File: src/rtl/cpu_axi_bridge_mo.sv
// SRAM-like inst/data ports to a single AXI3 master with multiple outstanding reads
// per port, keyed by AXI ID. Data writes are single-beat and serialised against data reads.
module cpu_axi_bridge_mo #(
  parameter int         RD_DEPTH = 4,
  parameter logic [3:0] INST_ID  = 4'd0,
  parameter logic [3:0] DATA_ID  = 4'd1
) (
  input  logic        clk,
  input  logic        reset,

  input  logic        inst_req,
  input  logic [1:0]  inst_size,
  input  logic [31:0] inst_addr,
  output logic [31:0] inst_rdata,
  output logic        inst_addr_ok,
  output logic        inst_data_ok,

  input  logic        data_req,
  input  logic        data_wr,
  input  logic [1:0]  data_size,
  input  logic [31:0] data_addr,
  input  logic [31:0] data_wdata,
  output logic [31:0] data_rdata,
  output logic        data_addr_ok,
  output logic        data_data_ok,

  output logic [3:0]  arid,
  output logic [31:0] araddr,
  output logic [7:0]  arlen,
  output logic [2:0]  arsize,
  output logic [1:0]  arburst,
  output logic [1:0]  arlock,
  output logic [3:0]  arcache,
  output logic [2:0]  arprot,
  output logic        arvalid,
  input  logic        arready,

  input  logic [3:0]  rid,
  input  logic [31:0] rdata,
  input  logic [1:0]  rresp,
  input  logic        rlast,
  input  logic        rvalid,
  output logic        rready,

  output logic [3:0]  awid,
  output logic [31:0] awaddr,
  output logic [7:0]  awlen,
  output logic [2:0]  awsize,
  output logic [1:0]  awburst,
  output logic [1:0]  awlock,
  output logic [3:0]  awcache,
  output logic [2:0]  awprot,
  output logic        awvalid,
  input  logic        awready,

  output logic [3:0]  wid,
  output logic [31:0] wdata,
  output logic [3:0]  wstrb,
  output logic        wlast,
  output logic        wvalid,
  input  logic        wready,

  input  logic [3:0]  bid,
  input  logic [1:0]  bresp,
  input  logic        bvalid,
  output logic        bready
);

  localparam logic [3:0] DEPTH = 4'(RD_DEPTH);

  // Size code 3 has no AXI single-beat meaning on a 32-bit bus; fold it onto a word.
  function automatic logic [1:0] norm_size(input logic [1:0] size);
    return (size == 2'd3) ? 2'd2 : size;
  endfunction

  function automatic logic [3:0] byte_strobe(input logic [1:0] size, input logic [1:0] offset);
    logic [3:0] base;
    case (size)
      2'd0:    base = 4'b0001;
      2'd1:    base = 4'b0011;
      default: base = 4'b1111;
    endcase
    return base << offset;
  endfunction

  logic [3:0] inst_cnt;
  logic [3:0] data_cnt;
  logic       wr_busy;

  logic       ar_free;
  logic       data_rd_ok;
  logic       data_wr_ok;
  logic       inst_rd_ok;
  logic       inst_ret;
  logic       data_ret;
  logic       b_hit;

  assign ar_free    = !arvalid;
  assign data_rd_ok = data_req && !data_wr && ar_free && (data_cnt < DEPTH) && !wr_busy;
  assign inst_rd_ok = inst_req && ar_free && (inst_cnt < DEPTH) && !data_rd_ok;
  assign data_wr_ok = data_req && data_wr && !wr_busy && (data_cnt == 4'd0);

  assign inst_ret = rvalid && (rid == INST_ID);
  assign data_ret = rvalid && (rid == DATA_ID);
  assign b_hit    = bvalid && (bid == DATA_ID) && wr_busy && !awvalid && !wvalid;

  assign inst_addr_ok = inst_rd_ok;
  assign data_addr_ok = data_rd_ok || data_wr_ok;
  assign inst_data_ok = inst_ret;
  assign data_data_ok = data_ret || b_hit;
  assign inst_rdata   = rdata;
  assign data_rdata   = rdata;

  assign rready  = 1'b1;
  assign bready  = 1'b1;
  assign wlast   = 1'b1;
  assign wid     = DATA_ID;
  assign awid    = DATA_ID;
  assign arlen   = 8'd0;
  assign awlen   = 8'd0;
  assign arburst = 2'b01;
  assign awburst = 2'b01;
  assign arlock  = 2'b00;
  assign awlock  = 2'b00;
  assign arcache = 4'd0;
  assign awcache = 4'd0;
  assign arprot  = 3'd0;
  assign awprot  = 3'd0;

  logic unused_ok;
  assign unused_ok = ^{rresp, bresp};

  // AR slot: one request latched at a time, held stable until arready.
  always_ff @(posedge clk) begin
    if (reset) begin
      arvalid <= 1'b0;
      arid    <= 4'd0;
      araddr  <= 32'd0;
      arsize  <= 3'd0;
    end else if (data_rd_ok) begin
      arvalid <= 1'b1;
      arid    <= DATA_ID;
      araddr  <= data_addr;
      arsize  <= {1'b0, norm_size(data_size)};
    end else if (inst_rd_ok) begin
      arvalid <= 1'b1;
      arid    <= INST_ID;
      araddr  <= inst_addr;
      arsize  <= {1'b0, norm_size(inst_size)};
    end else if (arvalid && arready) begin
      arvalid <= 1'b0;
    end
  end

  // Outstanding-read counters: an accept and a final beat in one cycle cancel out.
  always_ff @(posedge clk) begin
    if (reset) begin
      inst_cnt <= 4'd0;
      data_cnt <= 4'd0;
    end else begin
      if (inst_rd_ok && !(inst_ret && rlast))
        inst_cnt <= inst_cnt + 4'd1;
      else if (!inst_rd_ok && inst_ret && rlast && inst_cnt != 4'd0)
        inst_cnt <= inst_cnt - 4'd1;

      if (data_rd_ok && !(data_ret && rlast))
        data_cnt <= data_cnt + 4'd1;
      else if (!data_rd_ok && data_ret && rlast && data_cnt != 4'd0)
        data_cnt <= data_cnt - 4'd1;
    end
  end

  // Write channel: AW and W retire independently; B closes the transaction.
  always_ff @(posedge clk) begin
    if (reset) begin
      wr_busy <= 1'b0;
      awvalid <= 1'b0;
      wvalid  <= 1'b0;
      awaddr  <= 32'd0;
      awsize  <= 3'd0;
      wdata   <= 32'd0;
      wstrb   <= 4'd0;
    end else begin
      if (data_wr_ok) begin
        wr_busy <= 1'b1;
        awvalid <= 1'b1;
        wvalid  <= 1'b1;
        awaddr  <= data_addr;
        awsize  <= {1'b0, norm_size(data_size)};
        wdata   <= data_wdata;
        wstrb   <= byte_strobe(norm_size(data_size), data_addr[1:0]);
      end else begin
        if (awvalid && awready) awvalid <= 1'b0;
        if (wvalid && wready)   wvalid  <= 1'b0;
        if (b_hit)              wr_busy <= 1'b0;
      end
    end
  end

endmodule

File: config.mk
export PLATFORM = ihp-sg13g2
export DESIGN_NAME = cpu_axi_bridge_mo
export DESIGN_NICKNAME = d
export VERILOG_FILES = /design/src/rtl/cpu_axi_bridge_mo.sv
export SDC_FILE = /design/constraint.sdc
export NUM_CORES = 1
export LEC_CHECK = 0
export ABC_AREA = 1
export BUFFER_PORTS_ARGS = -buffer_cell sg13g2_buf_1
export CORE_MARGIN = 25
export CORE_UTILIZATION = 42
export DETAILED_ROUTE_END_ITERATION = 16
export PLACE_DENSITY = 0.77
export REMOVE_ABC_BUFFERS = 1
export SETUP_SLACK_MARGIN = 0.5
export SLEW_MARGIN = 25
export SYNTH_ARGS = -nofsm -noshare
export SYNTH_HDL_FRONTEND = slang
export SYNTH_SLANG_ARGS = --single-unit
export TNS_END_PERCENT = 5
File: constraint.sdc
create_clock -name clk -period 3.2 [get_ports clk]
set_input_delay 0.16 -clock clk [delete_from_list [all_inputs] [get_ports clk]]
set_output_delay 0.16 -clock clk [all_outputs]
set_load 0.005 [all_outputs]
==> key figures, run 1 <==
Floorplan
  • Initial Utilization: 43.1%
  • Die area: 43500 um2
  • Die width: 209 um
  • Row cnt: 41
  • I/O pins: 385
  • Core Region: 24500 um2
  • Die span in y: 209 um
  • Tapcells: 0

Power and ir drop
  • Overall Power: 5.00 mW
  • Clk pwr share: 41.5%
  • Sw frac: 20.6%
  • Comb pwr share: 12.6%
  • Internal power: 3.97 mW
  • Pwr Density: 327 nW/um2
  • Peak VDD IR: 0.00572 V
  • Sequential share of power: 45.9%
  • LEAKAGE: 686 nW
  • NetSw: 1.03 mW

STA
  • Fin crit period: 2.07 ns
  • RSZ-0062 raised after global routing: false
  • Rel. slew slack: 87.5%
  • Slew at the pin closest to its max-slew limit: 0.313 ns
  • Final Setup Violations: 0
  • Max-fanout violation count: 1
  • Final Skew: 0.0123 ns
  • Final period utilization: 64.7%
  • Max Freq: 483 MHz
  • Worst Hold Slack: 0.00635 ns
  • Slew Viols, Final: 0
  • Setup TNS Final: 0 ns
  • Hold Vio Cnt, Final: 0

Route
  • Metal3 routed WL: 14.9 mm
  • Metal4 routed WL: 846 um
  • Drt first pass iters: 4
  • Initial DRC Count: 253
  • Topmost layer with routed signal wires: Metal5
  • Post-DRT Antenna Nets: 0
  • Vias: 5948
  • Drt drc: 0
  • Vias/cell: 5.25
  • WL/cell: 30.1 um
  • Routed wire length: 34.1 mm
  • Metal2 WL: 17.0 mm

Outcome
  • Outcome: complete, but fails checks
  • Failing checks: max-fanout violations

Final layout
  • # diodes: 0
  • Nets: 1278
  • Non-Filler Instances: 1132
  • Area Overhead vs Synth: 44.8%
  • Fill cell count: 1225
  • Finished Core Util: 62.5%
  • Share of post-route cells with drive strength above 1: 6.36%

Yosys
  • Mapped Avg Cell Area: 14.9 um2
  • Netlist cell types: 28
  • Post-Synthesis Cell Area: 10600 um2
  • Seq cells post-synth: 117
  • Post-synthesis sequential area ratio: 54.3%
  • Mapped Cells: 708
  • Synth Warn #: 1

Global route
  • GRT Total Usage: 10.2%
  • Gr ovfl total: 0
  • Largest net degree at the start of global routing: 17
  • First-pass GRT wire length: 47.9 mm
  • Number of global-route vias before repair: 6080
  • Antenna violations before repair: 0

Clock network
  • Worst skew pair latency: 0.37 ns
  • CTS tree: built
  • CTS Buf Count: 49
  • Clk pin slew, worst setup/hold paths: 0.02 ns
  • Clk root buf: buf_8
  • Clock tree buffer depth: 3
  • CTS sink cnt: 117
  • H-tree depth: 5

Worst setup path
  • Crit path required time: 3.45 ns
  • CP endpoint kind: flop
  • Crit-path max FO: 8
  • Reg-to-reg slack, setup: 1.13 ns
  • Critical path class: flop to flop
  • Critical path arrival: 2.31 ns
  • CP startpoint kind: flop

Place
  • GPL Wtd Cong: 0.590
  • Placed cell count: 1006
  • Post-DP HPWL: 26.0 mm
  • Port bufs: 230

Run
  • Max cap viols: 0

Min path
  • Hold WC Path Type: input port to flop
## through the flow
step,worst slack [ns],cell area (um2)
5_1_grt,1.00,15300
4_1_cts,1.15,15300
3_5_place_dp,1.44,12600
2_1_floorplan,0.389,10600
6_report,1.13,15300
3_3_place_gp,1.51,12600
## worst max-delay path, cell delays in order (launching register included)
cell           delay, ns
dfrbpq_1            0.19
nor2_2              0.09
nand2_2             0.07
nor2b_2             0.14
buf_1               0.21
buf_1               0.23
buf_1               0.22
buf_1               0.22
a22oi_1             0.11
dlygate4sd3_1       0.41
a21oi_1             0.06
## cell families after synthesis
group	count (synthesis)	share of synthesized area [%]
AOI/OAI and AO/OA	220	19.7
other	2	0.138
DFF	117	54.3
buffers and inverters	249	16.3
and+or+nand+nor	119	9.47
xor gates and xnor gates	1	0.138
## sequential cells by signal, summed over array words and instances, names as in the netlist
register and count:
awaddr 32, araddr 32, inst_cnt 4, wdata 32, wstrb 4, arvalid 1
arid 1, data_cnt 4, arsize 2, awsize 2, awvalid 1, wr_busy 1
wvalid 1
## path summary, 6_finish.rpt
| path | start | end | cells past startpoint |
|---|---|---|---|
| worst max-delay path | data_cnt[2]$_SDFFE_PP0P_ | araddr[6]$_SDFFE_PP0P_ | 10 |
| worst min-delay path | arready | arvalid$_SDFFE_PP0P_ | 3 |
| worst max register to register | data_cnt[2]$_SDFFE_PP0P_ | araddr[6]$_SDFFE_PP0P_ | 10 |
| worst min register to register | awaddr[19]$_SDFFE_PP0P_ | awaddr[19]$_SDFFE_PP0P_ | 2 |
## synth_stat cells
master | number | area, um2
nor2_1 | 20 | 145
nor4_1 | 2 | 21.8
buf_2 | 22 | 200
inv_1 | 88 | 479
nand2_2 | 12 | 131
o21ai_1 | 74 | 671
inv_2 | 2 | 14.5
nand3_1 | 8 | 72.6
buf_8 | 2 | 47.2
a21oi_1 | 110 | 998
and3_1 | 1 | 12.7
dfrbpq_1 | 117 | 5730
nor2_2 | 4 | 43.5
nor2b_2 | 2 | 25.4
nand2b_1 | 4 | 36.3
nor3_2 | 1 | 16.3
a22oi_1 | 32 | 347
xnor2_1 | 1 | 14.5
nand3b_1 | 1 | 12.7
buf_1 | 135 | 980
a21oi_2 | 1 | 14.5
tielo | 1 | 7.26
a221oi_1 | 3 | 43.5
and2_1 | 2 | 18.1
nand2_1 | 54 | 392
tiehi | 1 | 7.26
nor3_1 | 5 | 45.4
nor2b_1 | 3 | 27.2
## per-layer routing
metal / up-vias / global-route usage (%)
Metal1: 2966 / -
Metal2: 2754 / 23.8
Metal3: 185 / 16.1
Metal4: 43 / 0.133
Metal5: - / 1.41
## power by group through the flow
stage                     Clock (mW)  Combinational (mW)  Sequential [mW]
final                           2.08               0.631             2.30
after global routing            2.18               0.706             2.31
after CTS                       2.09               0.617             2.30
after detailed placement           0               0.559             2.31
after global placement             0               0.547             2.30
after floorplan                    0               0.294             2.30
## cell type report
| type | count | area [um2] | area share [%] |
|---|---|---|---|
| Clock buffer | 49 | 1500 | 9.84 |
| Clock inverter | 11 | 59.9 | 0.392 |
| Inverter | 90 | 494 | 3.23 |
| Timing Repair Buffer | 354 | 3170 | 20.7 |
| Sequential cell | 117 | 5730 | 37.5 |
| Tie cell | 171 | 1240 | 8.12 |
| Multi-Input combinational cell | 340 | 3090 | 20.2 |
## cell usage in the layout (no fill, tap or decap), types with 3 or more instances in the layout
| cell type | count |
|---|---|
| a21oi_1 | 110 |
| nand2_2 | 12 |
| a221oi_1 | 3 |
| nor2b_1 | 3 |
| nor3_1 | 5 |
| dfrbpq_1 | 117 |
| nand3_1 | 8 |
| nor2_1 | 20 |
| buf_8 | 33 |
| o21ai_1 | 74 |
| inv_1 | 99 |
| buf_1 | 287 |
| dlygate4sd3_1 | 66 |
| tiehi | 124 |
| nand2_1 | 54 |
| a22oi_1 | 32 |
| nor2_2 | 4 |
| tielo | 47 |
| nand2b_1 | 4 |
| buf_16 | 16 |
## timing repair
item                      4_1_cts  5_1_grt
setup buffers                   0        0
resized for setup               0        0
hold endpoints to repair       64        0
hold buffers                   66        0
No activity file was read; power rests on OpenSTA's default activity.
==> run 2, diff against run 1 <==
- ABC_AREA: 1 -> 0
- PLACE_DENSITY: 0.77 -> 0.76
- clock period: 3.2 -> 2.06 ns (I/O delays scaled with it)
==> run 2 against run 1 <==
Against the previous run: largest power group unchanged; synthesized area grew 4.3%; flip-flop and latch count unchanged; register-to-register slack lost 0.54 ns; the run still ends with max-fanout violations unresolved; via count is 0.59% lower; final cell count up 2.5%; non-clock buffer count is 20 higher; worst hold slack better by 0.014 ns.
==> key figures, run 2 <==
Outcome
  • Outcome: complete, but fails checks
  • Failing checks: max-fanout violations

STA
  • Hold Vio Cnt, Final: 0
  • Final period utilization: 71.2%
  • Max-fanout violation count: 1
  • Slew Viols, Final: 0
  • Max Freq: 682 MHz
  • RSZ-0062 raised after global routing: true
  • Rel. slew slack: 87.9%
  • Slew at the pin closest to its max-slew limit: 0.305 ns
  • Final Skew: 0.00629 ns
  • Fin crit period: 1.47 ns
  • Final Setup Violations: 0

Yosys
  • Mapped Cells: 724
  • Seq cells post-synth: 117
  • Top-count cell post-synth: nand2_1
  • Post-Synthesis Cell Area: 11000 um2
  • Synth Warn #: 1
  • Most used DFF post-synth: dfrbpq_1
  • Share of the synthesized area in the top cell type: 52.0%
  • Mapped Avg Cell Area: 15.2 um2
  • Netlist cell types: 32
  • Dominant cells by area after synthesis: dfrbpq_1 (52%), nand2_1 (9.2%), buf_1 (9.1%)
  • Cell taking the most area after synthesis: dfrbpq_1
  • Commonest cells post-synth: nand2_1 (139), buf_1 (138), dfrbpq_1 (117), a21oi_1 (83), nor2_1 (75)
  • Post-synthesis sequential area ratio: 52.0%

Route
  • Vias: 5913
  • Post-DRT Antenna Nets: 0
  • Metal3 routed WL: 14.9 mm
  • Drt first pass iters: 4
  • Metal2 WL: 16.5 mm
  • Drt drc: 0
  • Initial DRC Count: 315
  • Vias/cell: 5.10
  • Routed wire length: 33.5 mm
  • WL/cell: 28.9 um
  • Metal4 routed WL: 1.14 mm

Worst setup path
  • Most frequent CP cell: buf_1
  • CP endpoint kind: flop
  • Worst-path cell chain: nor4_2 > and3_1 > buf_1 > buf_1 > nand2_1 > a21oi_1
  • Crit-path max FO: 8
  • Buf/Inv on CP: 2
  • Critical path arrival: 1.70 ns
  • Worst Setup SP: data_cnt[2]$_SDFFE_PP0P_
  • Critical path class: flop to flop
  • CP top delay family: simple AND/OR/NAND/NOR gates
  • Critical-path top delay cell: and3_1
  • CP startpoint kind: flop
  • CP max stage delay: 0.26 ns
  • RR Startpoint: data_cnt[2]$_SDFFE_PP0P_
  • Crit path required time: 2.29 ns

Floorplan
  • Initial Utilization: 43.0%
  • Die span in y: 212 um
  • Row cnt: 42
  • I/O pins: 385
  • Tapcells: 0
  • Die width: 212 um
  • Core Region: 25600 um2
  • Die area: 44900 um2

Global route
  • Number of global-route vias before repair: 6280
  • GRT Total Usage: 9.77%
  • First-pass GRT wire length: 48.3 mm
  • Largest net degree at the start of global routing: 17
  • Antenna violations before repair: 0
  • Gr ovfl total: 0

Place
  • Placed instance area: 13100 um2
  • GPL Wtd Cong: 0.576
  • Port bufs: 230
  • Post-DP HPWL: 26.1 mm

Run
  • Max cap viols: 0

Final layout
  • Fill cell count: 1286
  • # diodes: 0
  • Nets: 1306
  • Largest regs: araddr: 32 flops, awaddr: 32 flops, wdata: 32 flops
  • Most common cell after layout, fill and taps aside: buf_1
  • Most frequent cells in the layout: buf_1 (293), nand2_1 (138), tiehi (124)
  • Final instance area: 15900 um2
  • Share of post-route cells with drive strength above 1: 5.78%
  • Finished Core Util: 62.2%
  • Area Overhead vs Synth: 44.7%

Power and ir drop
  • LEAKAGE: 719 nW
  • Peak VDD IR: 0.00718 V
  • Overall Power: 7.24 mW
  • Pwr Density: 454 nW/um2

Clock network
  • Worst skew pair latency: 0.37 ns
  • Clk root buf: buf_8
  • Clk pin slew, worst setup/hold paths: 0.02 ns
  • CTS tree: built
  • H-tree depth: 5
  • CTS sink cnt: 117
  • CTS Buf Count: 49
  • Clock tree buffer depth: 3

Min path
  • Hold path start: inst_addr[4]
  • Hold WC Path Type: input port to flop
[run 2: layout make-up]
class / instances / area (um2) / area share [%]
tie: 171 / 1240 / 7.79
multi-input combinational: 427 / 3940 / 24.7
clock inverter: 11 / 59.9 / 0.376
clock buffer: 49 / 1500 / 9.44
timing repair buffer: 374 / 3400 / 21.3
inverter: 11 / 59.9 / 0.376
sequential: 117 / 5730 / 36.0
[run 2: through the flow]
| stage | TNS, ns | setup slack (ns) | hold WS [ns] | std cells |
|---|---|---|---|---|
| after floorplan | -38.71 | -1.21 | 0.156 | 726 |
| after global placement | 0 | 0.387 | 0.206 | 1024 |
| after detailed placement | 0 | 0.384 | 0.206 | 1024 |
| after CTS | 0 | 0.363 | 0.000475 | 1159 |
| after global routing | 0 | 0.466 | 0.00381 | 1160 |
| final | 0 | 0.594 | 0.0205 | 1160 |
[run 2: final timing paths]
path	cells past startpoint	end	slack, ns
setup reg to reg	6	wdata[9]$_SDFFE_PP0P_	0.59
hold / removal	4	araddr[4]$_SDFFE_PP0P_	0.02
setup / recovery	6	wdata[9]$_SDFFE_PP0P_	0.59
hold reg to reg	2	wstrb[2]$_SDFFE_PP0P_	0.29
[run 2: cells by family (layout without fill, tap and decap cells)]
logic type                after synthesis  after routing  synth area share (%)
AOI/OAI and AO/OA                      96             96                  8.10
DFF                                   117            117                  52.0
buffers and inverters                 178            445                  12.3
other                                   2            171                 0.132
muxes                                  36             36                  5.93
and+or+nand+nor                       294            294                  21.4
xor gates and xnor gates                1              1                 0.132
[run 2: where the power goes]
group | switching [mW] | internal [mW]
Combinational | 0.361 | 0.320
Sequential | 0.0554 | 3.28
Clock | 0.909 | 2.31
[run 2: tightest hold or removal path: stages]
cell    delay, ns
buf_1        0.05
mux2_1       0.11
nor2_1       0.06
nor3_1       0.04
[run 2: per-layer routing]
metal / up-vias / GRT usage [%] / part of all wire [%]
Metal5: - / 0.990 / 2.8
Metal4: 34 / 0.351 / 3.4
Metal3: 151 / 15.8 / 45
Metal2: 2692 / 22.6 / 49
Metal1: 3036 / - / -
[run 2: repair_timing]
| item | 4_1_cts | 5_1_grt |
|---|---|---|
| gates cloned | 0 | 0 |
| endpoints found under the setup margin | 22 | 26 |
| setup buffers | 2 | 1 |
| pin swaps | 1 | 2 |
| hold endpoints to repair | 100 | 0 |
| resized for setup | 0 | 7 |
| hold buffers | 73 | 0 |
==> run 3, diff against run 2 <==
- ABC_AREA: 0 -> 1
- CORE_UTILIZATION: 42 -> 41
- PLACE_DENSITY: 0.76 -> 0.78
- clock period: 2.06 -> 1.19 ns (I/O delays scaled with it)
==> run 3 against run 2 <==
Against the previous run: the flow still finishes with violations (max-fanout violations); via count up 12%; register-to-register slack worse by 0.59 ns; setup slack worse by 0.59 ns; first-iteration DRC count grew 28%; clock power grew 75%; sequential share of layout area shrank 3.4 points; final cell count increased by 4.4%; critical path type unchanged; highest routed layer unchanged.
==> key figures, run 3 (synthesized netlist as in run 1, its figures left out) <==
Global route
  • Number of global-route vias before repair: 6442
  • GRT Total Usage: 10.5%
  • Routing usage on Metal4: 0.314%
  • Largest net degree at the start of global routing: 17
  • Antenna violations before repair: 0
  • GR Layer Usage Metal3: 16.5%
  • First-pass GRT wire length: 51.3 mm
  • Gr ovfl total: 0
  • Global route hottest layer: Metal2
  • GRT Metal2 Usage: 25.2%

Place
  • Post-DP HPWL: 26.0 mm
  • Port bufs: 230
  • Placed cell count: 1022
  • Placed instance area: 13000 um2
  • GPL Wtd Cong: 0.613

STA
  • RSZ-0062 raised after global routing: true
  • Slew at the pin closest to its max-slew limit: 0.229 ns
  • Rel. slew slack: 90.8%
  • Fin crit period: 1.18 ns
  • Hold Vio Cnt, Final: 0
  • Worst Hold Slack: 0.0157 ns
  • Slew Viols, Final: 0
  • Final period utilization: 99.5%
  • Setup TNS Final: 0 ns
  • Final Setup Violations: 0
  • Final Skew: 0.00699 ns
  • Max-fanout violation count: 1
  • Max Freq: 844 MHz

Route
  • Routed wire length: 39.3 mm
  • Post-DRT Antenna Nets: 0
  • Metal3 routed WL: 16.5 mm
  • Vias/cell: 5.47
  • Vias: 6619
  • WL/cell: 32.5 um
  • Initial DRC Count: 403
  • Drt first pass iters: 4
  • Drt drc: 0
  • Metal2 WL: 19.7 mm
  • Metal4 routed WL: 2.24 mm

Power and ir drop
  • Peak VDD IR: 0.0124 V
  • LEAKAGE: 673 nW
  • Pwr Density: 815 nW/um2

Floorplan
  • Tapcells: 0
  • Core Region: 25400 um2
  • Die area: 44300 um2
  • Die span in y: 210 um
  • Die width: 210 um
  • Initial Utilization: 41.6%
  • Row cnt: 42
  • I/O pins: 385

Worst setup path
  • Worst Setup EP: wdata[10]$_SDFFE_PP0P_
  • Worst Setup SP: data_cnt[3]$_SDFFE_PP0P_
  • Critical path arrival: 1.42 ns
  • CP endpoint kind: flop
  • Reg2reg path depth: 9
  • CP startpoint kind: flop
  • Crit path required time: 1.43 ns
  • Critical path class: flop to flop
  • Crit-path max FO: 7
  • Reg-to-reg slack, setup: 0.005 ns
  • Crit Reg-Reg Endpoint: wdata[10]$_SDFFE_PP0P_
  • RR Startpoint: data_cnt[3]$_SDFFE_PP0P_

Final layout
  • # diodes: 0
  • Non-Filler Instances: 1211
  • Final instance area: 17800 um2
  • Share of post-route cells with drive strength above 1: 22.9%
  • Largest regs: araddr: 32 flops, awaddr: 32 flops, wdata: 32 flops
  • Nets: 1357
  • Most common cell after layout, fill and taps aside: buf_1
  • Area Overhead vs Synth: 68.8%
  • Most frequent cells in the layout: buf_1 (187), tiehi (124), a21oi_1 (106)

Clock network
  • Worst skew pair latency: 0.37 ns
  • Clk root buf: buf_8
  • H-tree depth: 5
  • Clk pin slew, worst setup/hold paths: 0.02 ns
  • Clock tree buffer depth: 3
  • CTS tree: built
  • CTS sink cnt: 117
  • CTS Buf Count: 49

Min path
  • Hold WC Path Type: input port to flop

Run
  • Max cap viols: 0

Outcome
  • Failing checks: max-fanout violations
  • Outcome: complete, but fails checks
-- run 3: cell count changes in the layout (fill, tap and decap cells not counted), moves of 40 or more --
cell,change
nor2_1,-61
dfrbpq_2,+42
buf_2,+75
dfrbpq_1,-42
nor3_1,-40
o21ai_1,+66
buf_1,-106
inv_1,+73
nand2_1,-89
-- run 3: area by class of cell --
type                    count  area (um2)
flip-flops and latches    117        5810
inverters                  90         504
fillers                  1030        7560
tie cells                 171        1240
multi-input cells         340        3170
clock inverters            11        59.9
clock buffers              49        1500
repair buffers            433        5530
-- run 3: timing repair --
| item | CTS | global route |
|---|---|---|
| pin swaps | 7 | 29 |
| endpoints found under the hold margin | 106 | 0 |
| resized for setup | 32 | 217 |
| endpoints found under the setup margin | 228 | 228 |
| hold buffers | 104 | 0 |
| setup buffers | 16 | 9 |
-- run 3: worst max-delay path: stages, from the launching register on --
cell      delay [ns]
dfrbpq_2        0.18
nor2_2          0.09
and2_1          0.11
nand2_2         0.08
buf_2           0.10
buf_8           0.09
buf_16          0.08
buf_2           0.11
o21ai_1         0.14
a21oi_1         0.07
-- run 3: worst min-delay path by stage --
stage                   start                        to  slack (ns)  cells past startpoint
floorplan               reset  inst_cnt[1]$_SDFFE_PP0P_        0.11                      1
global placement    rdata[25]            inst_rdata[25]        0.12                      0
detailed placement  rdata[25]            inst_rdata[25]        0.12                      0
CTS                    bid[1]      wr_busy$_SDFFE_PP0P_      -0.005                      5
global route           bid[2]      wr_busy$_SDFFE_PP0P_       0.008                      5
finish                 bid[2]      wr_busy$_SDFFE_PP0P_        0.02                      5
-- run 3: layer usage --
layer   part of all wire, %  up-vias
Metal5                  2.4        -
Metal2                   50     3161
Metal4                  5.7       31
Metal3                   42      311
Metal1                    -     3116
-- run 3: where the power goes --
part	switching, mW	total, mW	internal [mW]
combinational	1.22	2.63	1.41
sequential	0.212	6.26	6.05
clock	1.64	5.64	4.00
-- run 3: through the flow --
step / total power [mW] / utilization (%) / worst slack [ns]
floorplan: 6.99 / - / -1.62
global placement: 7.80 / 51.1 / 0.0696
detailed placement: 7.85 / 51.1 / 0.0237
CTS: 13.8 / 65.0 / 0.0402
global route: 15.0 / 70.2 / -0.0558
finish: 14.5 / 70.2 / 0.00546
